$ cat src/rtl/ascon_pkg.sv
// Shared types, round-constant table and rounds_sel decode for the Ascon
// permutation stream block.
package ascon_pkg;

  typedef enum logic [1:0] {
    ST_IDLE  = 2'd0,
    ST_LOAD  = 2'd1,
    ST_PERM  = 2'd2,
    ST_DRAIN = 2'd3
  } ascon_fsm_e;

  typedef logic [63:0] ascon_word_t;

  // Index 0 is S0, which occupies the most significant 64 bits.
  typedef logic [0:4][63:0] ascon_state_t;

  // c_i = {4'hF - i, i}
  localparam logic [7:0] ASCON_RC [12] = '{
    8'hF0, 8'hE1, 8'hD2, 8'hC3, 8'hB4, 8'hA5,
    8'h96, 8'h87, 8'h78, 8'h69, 8'h5A, 8'h4B
  };

  function automatic logic [7:0] ascon_rc(input logic [3:0] idx);
    return (idx < 4'd12) ? ASCON_RC[idx] : 8'h00;
  endfunction

  // Rounds_sel: 00=12, 01=8, 10=6, 11=the configured default.
  function automatic logic [3:0] ascon_nr(input logic [1:0] sel,
                                          input int unsigned def);
    logic [3:0] nr;
    case (sel)
      2'b00:   nr = 4'd12;
      2'b01:   nr = 4'd8;
      2'b10:   nr = 4'd6;
      default: nr = 4'(def);
    endcase
    return nr;
  endfunction

endpackage

$ cat src/rtl/ascon_round.sv
// One combinational Ascon round: constant addition, bit-sliced 5-bit S-box,
// then per-word linear diffusion.
module ascon_round
  import ascon_pkg::*;
(
  input  ascon_state_t i_s,
  input  logic [7:0]   i_rc,
  output ascon_state_t o_s
);

  ascon_state_t w_c, w_s, w_t, w_u;

  // Constant addition into the low byte of S2.
  always_comb begin
    w_c    = i_s;
    w_c[2] = i_s[2] ^ {56'd0, i_rc};
  end

  // S-box input mixing.
  always_comb begin
    w_s    = w_c;
    w_s[0] = w_c[0] ^ w_c[4];
    w_s[4] = w_c[4] ^ w_c[3];
    w_s[2] = w_c[2] ^ w_c[1];
  end

  // Chi-like nonlinear layer.
  always_comb begin
    w_t[0] = w_s[0] ^ (~w_s[1] & w_s[2]);
    w_t[1] = w_s[1] ^ (~w_s[2] & w_s[3]);
    w_t[2] = w_s[2] ^ (~w_s[3] & w_s[4]);
    w_t[3] = w_s[3] ^ (~w_s[4] & w_s[0]);
    w_t[4] = w_s[4] ^ (~w_s[0] & w_s[1]);
  end

  // S-box output mixing.
  always_comb begin
    w_u[0] = w_t[0] ^ w_t[4];
    w_u[1] = w_t[1] ^ w_t[0];
    w_u[2] = ~w_t[2];
    w_u[3] = w_t[3] ^ w_t[2];
    w_u[4] = w_t[4];
  end

  // Linear diffusion with the Ascon rotation pairs.
  always_comb begin
    o_s[0] = w_u[0] ^ {w_u[0][18:0], w_u[0][63:19]} ^ {w_u[0][27:0], w_u[0][63:28]};
    o_s[1] = w_u[1] ^ {w_u[1][60:0], w_u[1][63:61]} ^ {w_u[1][38:0], w_u[1][63:39]};
    o_s[2] = w_u[2] ^ {w_u[2][0],    w_u[2][63:1]}  ^ {w_u[2][5:0],  w_u[2][63:6]};
    o_s[3] = w_u[3] ^ {w_u[3][9:0],  w_u[3][63:10]} ^ {w_u[3][16:0], w_u[3][63:17]};
    o_s[4] = w_u[4] ^ {w_u[4][6:0],  w_u[4][63:7]}  ^ {w_u[4][40:0], w_u[4][63:41]};
  end

endmodule

$ cat src/rtl/ascon_perm_stream.sv
// Streaming Ascon permutation: load 320-bit state in DATA_W beats, apply
// NR rounds, drain it back out in the same beat order.
// Optional macro ASCON_DUAL_ROUND_EN: two cascaded rounds per PERM cycle.
module ascon_perm_stream
  import ascon_pkg::*;
#(
  parameter int unsigned DATA_W     = 16,
  parameter int unsigned ROUNDS_DEF = 12
) (
  input  logic              clk,
  input  logic              rst_n,
  input  logic [DATA_W-1:0] in_data,
  input  logic              in_valid,
  output logic              in_ready,
  input  logic [1:0]        rounds_sel,
  output logic [DATA_W-1:0] out_data,
  output logic              out_valid,
  input  logic              out_ready,
  output logic              busy
);

  localparam int unsigned NB      = 320 / DATA_W;
  localparam logic [5:0]  NB_LAST = 6'(NB - 1);

`ifdef ASCON_DUAL_ROUND_EN
  localparam logic [3:0] STEP = 4'd2;
`else
  localparam logic [3:0] STEP = 4'd1;
`endif
  localparam logic [3:0] RND_LAST = 4'd12 - STEP;

  ascon_fsm_e   r_st, w_st_nxt;
  logic [319:0] r_state, w_state_nxt;
  logic [5:0]   r_cnt, w_cnt_nxt;
  logic [3:0]   r_rnd, w_rnd_nxt;
  logic [3:0]   r_nr, w_nr_nxt;

  ascon_state_t w_r0_in, w_r0_out;
  logic [7:0]   w_rc0;
  logic [319:0] w_perm;

  assign w_r0_in = r_state;
  assign w_rc0   = ascon_rc(r_rnd);

  ascon_round u_round0 (
    .i_s  (w_r0_in),
    .i_rc (w_rc0),
    .o_s  (w_r0_out)
  );

`ifdef ASCON_DUAL_ROUND_EN
  ascon_state_t w_r1_out;
  logic [7:0]   w_rc1;

  // Round counter starts even (0, 4 or 6), so r_rnd+1 never passes 11.
  assign w_rc1 = ascon_rc(r_rnd + 4'd1);

  ascon_round u_round1 (
    .i_s  (w_r0_out),
    .i_rc (w_rc1),
    .o_s  (w_r1_out)
  );

  assign w_perm = w_r1_out;
`else
  assign w_perm = w_r0_out;
`endif

  // Output decode from the current state.
  always_comb begin
    in_ready  = (r_st == ST_IDLE) || (r_st == ST_LOAD);
    out_valid = (r_st == ST_DRAIN);
    busy      = (r_st != ST_IDLE);
    out_data  = out_valid ? r_state[319 -: DATA_W] : '0;
  end

  // Next-state logic: shift-register load/drain, round application in PERM.
  always_comb begin
    w_st_nxt    = r_st;
    w_state_nxt = r_state;
    w_cnt_nxt   = r_cnt;
    w_rnd_nxt   = r_rnd;
    w_nr_nxt    = r_nr;
    case (r_st)
      ST_IDLE: begin
        if (in_valid) begin
          w_state_nxt = {r_state[319-DATA_W:0], in_data};
          w_cnt_nxt   = 6'd1;
          w_nr_nxt    = ascon_nr(rounds_sel, ROUNDS_DEF);
          w_st_nxt    = ST_LOAD;
        end
      end
      ST_LOAD: begin
        if (in_valid) begin
          w_state_nxt = {r_state[319-DATA_W:0], in_data};
          if (r_cnt == NB_LAST) begin
            w_cnt_nxt = '0;
            w_rnd_nxt = 4'd12 - r_nr;
            w_st_nxt  = ST_PERM;
          end else begin
            w_cnt_nxt = r_cnt + 6'd1;
          end
        end
      end
      ST_PERM: begin
        w_state_nxt = w_perm;
        if (r_rnd == RND_LAST) begin
          w_rnd_nxt = '0;
          w_st_nxt  = ST_DRAIN;
        end else begin
          w_rnd_nxt = r_rnd + STEP;
        end
      end
      ST_DRAIN: begin
        if (out_ready) begin
          w_state_nxt = {r_state[319-DATA_W:0], {DATA_W{1'b0}}};
          if (r_cnt == NB_LAST) begin
            w_cnt_nxt = '0;
            w_st_nxt  = ST_IDLE;
          end else begin
            w_cnt_nxt = r_cnt + 6'd1;
          end
        end
      end
      default: w_st_nxt = ST_IDLE;
    endcase
  end

  // State registers with synchronous active-low reset.
  always_ff @(posedge clk) begin
    if (!rst_n) begin
      r_st    <= ST_IDLE;
      r_state <= '0;
      r_cnt   <= '0;
      r_rnd   <= '0;
      r_nr    <= '0;
    end else begin
      r_st    <= w_st_nxt;
      r_state <= w_state_nxt;
      r_cnt   <= w_cnt_nxt;
      r_rnd   <= w_rnd_nxt;
      r_nr    <= w_nr_nxt;
    end
  end

endmodule

$ cat config.mk
export PLATFORM = ihp-sg13g2
export DESIGN_NAME = ascon_perm_stream
export DESIGN_NICKNAME = d
export VERILOG_FILES = /design/src/rtl/ascon_pkg.sv /design/src/rtl/ascon_round.sv /design/src/rtl/ascon_perm_stream.sv
export SDC_FILE = /design/constraint.sdc
export NUM_CORES = 2
export LEC_CHECK = 0
export BUFFER_PORTS_ARGS = -buffer_cell sg13g2_buf_1
export CAP_MARGIN = 20
export CORE_ASPECT_RATIO = 1.25
export CORE_MARGIN = 24
export CORE_UTILIZATION = 65
export CTS_BUF_LIST = sg13g2_buf_4 sg13g2_buf_8
export DETAILED_ROUTE_END_ITERATION = 10
export HOLD_SLACK_MARGIN = 0.12
export PLACE_DENSITY = 0.83
export SLEW_MARGIN = 30
export SYNTH_ARGS = -nofsm -noshare
export SYNTH_HDL_FRONTEND = slang
export SYNTH_SLANG_ARGS = --single-unit
$ cat constraint.sdc
create_clock -name clk -period 3.8 [get_ports clk]
set_input_delay 0.95 -clock clk [delete_from_list [all_inputs] [get_ports clk]]
set_output_delay 0.95 -clock clk [all_outputs]
set_load 0.03 [all_outputs]
; ---- Word level (Yosys, flattened, before mapping)
; Memories as Yosys holds them, arrays and structs flattened.
; Cells that the tools add are included.
; W data, S select, Z words.
[totals]
register_bits = 336
rom_bits = 128
in_bits = 22
mem_count = 1
[memory_table]
columns = memory, depth, word_bits, read_ports, rd_ports_with_merged_regs, wr, line
row1 = (no name shown), 16, 8, 1, 0, 0, ascon_pkg.sv:24  ; return (idx < 4'd12) ? ASCON_RC[idx] : 8'h00;
[classes]
addsub = 3
n_lt_le_gt_ge = 2
eq_ne = 14
n_mux = 24
bitwise = 34
n_reduce_logical = 11
[ops]
columns = cell, n
row1 = $xor A64 B64 Y64, 21
row2 = $pmux W320 S3, 1
row3 = $mux W320, 2
row4 = $not A64 Y64, 6
row5 = $and A64 B64 Y64, 5
row6 = $xor A64 B8 Y64, 1
row7 = $mux W6, 4
row8 = $mux W8, 3
row9 = $pmux W6 S3, 1
row10 = $mux W16, 1
row11 = $pmux W4 S2, 2
row12 = $mux W2, 6
row13 = $mux W4, 3
row14 = $ne A2 B1 Y1 const B, 4
row15 = $pmux W2 S4, 1
row16 = $add A6 B1 Y6 const B, 1
row17 = $eq A2 B2 Y1 const B, 3
row18 = $eq A6 B5 Y1 const B, 1
row19 = $ne A2 B2 Y1 const B, 3
row20 = $reduce_and A6 Y1, 1
row21 = $ge A5 B5 Y1 const B, 1
row22 = $not A4 Y5, 1
row23 = $add A4 B1 Y4 const B, 1
row24 = $eq A2 B1 Y1 const B, 2
row25 = other kinds (11), 13

; ---- Logic depth before layout (Yosys ltp)
[logic_depth]
depth_word = 14
depth_mapped = 13

; ---- By module
; Synthesis repeated with hierarchy kept, for this count alone.
[unflattened]
cells_unflattened = 3996
area_unflattened_um2 = 61130.8
[by_module_without_submodules]
columns = mod, n_inst, cells_each, area_each_um2, seq_area_each_um2
row1 = ascon_perm_stream, 1, 1881, 36407.8, 16411.2
row2 = ascon_round, 1, 2115, 24723.0, 0.0

; ---- Least setup slack after synthesis
; No wires, ideal clock.
[synth_timing]
path_kind = reg-to-output
from = register r_st[1]
to = output port out_data[10]
arrival_ns = 0.905
path_slack_ns = 1.945
stages_incl_launch_ff = 6
cell_sequence = dfrbpq_1 buf_4 and2_1 buf_1 buf_1 and2_1
[synth_between]
elab_chain_cells = 2
[synth_lines]
columns = item, line
row1 = start: declaration, ascon_perm_stream.sv:32  ; ascon_fsm_e r_st, w_st_nxt;
row2 = start signal: assignment, ascon_perm_stream.sv:138  ; r_st <= w_st_nxt;
row3 = $eq A2 B2 Y1, ascon_perm_stream.sv:72  ; out_valid = (r_st == ST_DRAIN);
row4 = net out_valid, ascon_perm_stream.sv:17  ; output logic out_valid,
row5 = $mux W16, ascon_perm_stream.sv:74  ; out_data = out_valid ? r_state[319 -: DATA_W] : '0;
row6 = end: declaration, ascon_perm_stream.sv:16  ; output logic [DATA_W-1:0] out_data,
; The timed path passes the listed nets, and every way through them passes these cells.

; ---- Worst setup path after layout
[layout_timing]
from = input port out_ready
to = register r_state[107]
[layout_between]
elab_chain_cells = 2
[layout_lines]
columns = item, line
row1 = start: declaration, ascon_perm_stream.sv:18  ; input logic out_ready,
row2 = $ne A2 B1 Y1 (no source line), n/a
row3 = $reduce_and A2 Y1 (no source line), n/a
row4 = end signal: assignment, ascon_perm_stream.sv:139  ; r_state <= w_state_nxt;
row5 = end: declaration, ascon_perm_stream.sv:33  ; logic [319:0] r_state, w_state_nxt;
; No other way between the ends.
; A chain may end at the register's enable or synchronous reset.

==> impl_metrics.yaml <==
setup_path:
  crit_path_end_kind: "flip-flop"
  reg2regPathDepth: 8
  r2r_end: "r_state[107]"
  start_kind: "input port"
  crit_path_start: "out_ready"
  rrSetupSlack_ps: 1460
  cp-endpoint: "r_state[107]"
  crit_fanout: 8
  r2r-start: "r_st[0]"
  worstSetupPathType: "input port to flip-flop"
  cp.required_ps: 3990
  cp.arrival_ps: 2860
place:
  dp_hpwl_microns: 140000
  dp_worst_setup_slack_ps: 939
  placed_cell_area_sq_um: 57500
  portBuffers: 40
  place.gp.congestion: 0.682
status:
  status: "finished, final reports clean"
logic_synthesis:
  synth_top_area_frac: 0.287
  yosys_warnings: 1
  synth-seq-cells: 335
  yosysTopAreaCell: "dfrbpq_1"
  syn_inst: 4120
  synth_area_leaders: "dfrbpq_1 29%, xnor2_1 21%, xor2_1 7.8%"
  ys_seq_area_frac: 0.287
  synth_area_sq_um: 57100
  synth_cell_types: 36
  syn_avg_cell_area_sq_um: 13.9
power_and_ir_drop:
  leakagePower_uw: 2.05
  p_per_area_nw_per_um2: 171
  peakVddDrop_v: 0.00478
routing:
  drtIter0Drc: 4106
  wirelength_microns: 168000
  vias: 31100
  final_antenna_net_count: 0
  dr.pass1.iters: 5
  viasPerCell: 7.18
  drt-wirelength-per-cell_microns: 38.8
  drcViolationCount: 0
floorplan:
  die_w_microns: 313
  ios: 41
  start_util: 0.656
  rows: 87
  die_area_sq_um: 119000
  dieHeight_microns: 379
  taps: 0
  core_area_sq_um: 87100
finish:
  area_growth_pct: 3.08
  nets: 4348
  mostFrequentLayoutCell: "xnor2_1"
  num_antenna_cells: 0
  final_util: 0.676
  drive_gt1_frac: 0.0155
  fillerInstances: 4329
  stdcell_area_sq_um: 58900
  final_cell_mix: "828 x xnor2_1, 362 x buf_1, 335 x dfrbpq_1, 335 x tiehi, 307 x xor2_1"
global_routing:
  grt_overflow: 0
  antenna_found_initial: 0
  grt_max_degree: 9
  grt_pass1_vias: 27700
  grt_pass1_wl_microns: 235000
  grt_usage: 0.181
clock_network:
  clk-insertion-delay-late_ps: 330
  cts_root_buf: "buf_8"
  htree_levels: 3
  cts_tree: "done"
  clock-sinks: 335
  cts_buffers: 51
  cts-resized-gates: 0
  cts_hold_buf: 0
  cts_max_path_buffers: 3
  cts.clk_slew.worst_paths_ps: 40
  postCtsSetupRepairBufs: 0
hold_path:
  hp-class: "flip-flop to flip-flop"
timing:
  fmax_mhz: 375
  fin_tns_setup_ps: 0
  hold_slack_ps: 312
  fin_ws_ps: 1130
  finalCriticalPeriod_ps: 2670
  tightest_slew_ps: 777
  maxSlewViolCount: 0
  setup_viol: 0
  rsz0062_at_grt: "false"
  relSlewSlack: 0.690
  period_share: 0.702
  drv_fanout: 0
  finClkSkew_ps: 14.4
  finalHoldViolations: 0
flow_run:
  cap_violations: 0
report_power, final:
group | internal (uW) | total [uW] | switching [uW]
logic | 1050 | 2890 | 1840
clock network | 1110 | 2110 | 1000
registers | 4910 | 5070 | 160
total | 7060 | 10100 | 3000
layer usage:
metal	track usage	up-vias	routed length (microns)
Metal2	0.419	14200	66900
Metal1	-	13800	-
Metal4	0.0699	235	32600
Metal3	0.252	2893	66100
Metal5	0.00616	-	2660
worst min path at each step:
stage                     endpoint  startpoint  depth (start not counted)  slack, ps
final                      r_nr[3]     r_nr[3]                          2        310
after global routing       r_nr[3]     r_nr[3]                          2        340
after CTS                  r_nr[3]     r_nr[3]                          2        310
after detailed placement   r_nr[3]     r_nr[3]                          2        300
after global placement     r_nr[3]     r_nr[3]                          2        300
after floorplan            r_nr[3]     r_nr[3]                          2        270
cell type report:
class / instances / area, sq um / area share
clock buffers: 57 / 1340 / 0.0228
clock inverters: 1 / 5.44 / 0.0000924
inverters: 83 / 452 / 0.00767
multi-input cells: 3155 / 35600 / 0.604
flip-flops and latches: 335 / 16400 / 0.279
tie cells: 335 / 2430 / 0.0413
repair buffers: 365 / 2660 / 0.0452
sequential cells by signal (all words and copies together) (netlist names):
name	flops
r_state	320
r_st	2
r_nr	3
r_rnd	4
r_cnt	6
critical path, stage by stage:
cell,delay (ps)
buf_1,60
o21ai_1,320
nand2_1,450
nand2_1,320
buf_1,200
buf_1,250
buf_1,200
o21ai_1,100
synthesized netlist by cell type (all sizes together):
master / number
o21ai: 299
inv: 83
tiehi: 1
buf: 546
nor3: 171
nand4: 48
nand3: 176
a22oi: 14
nand3b: 2
nor2: 236
xor2: 307
or2: 10
mux2: 54
nand2b: 73
a21o: 28
and4: 1
and2: 141
nand2: 190
nor4: 14
or4: 2
dfrbpq: 335
or3: 16
nor2b: 133
and3: 7
a221oi: 127
a21oi: 278
xnor2: 828
logic make-up after synthesis:
family,count (synthesis),share of synthesized area
other,1,0.000127
AO/OA/AOI/OAI,746,0.133
XOR/XNOR,1135,0.288
AND/OR/NAND/NOR,1220,0.184
buffers and inverters,629,0.0897
flip-flops,335,0.287
multiplexers,54,0.0172
stage by stage:
stage	instances	power, uW
floorplan	4454	6970
global placement	4273	7820
detailed placement	4273	7850
CTS	4331	9890
global route	4331	10200
finish	4331	10100
No activity file was read; power rests on OpenSTA's default activity.
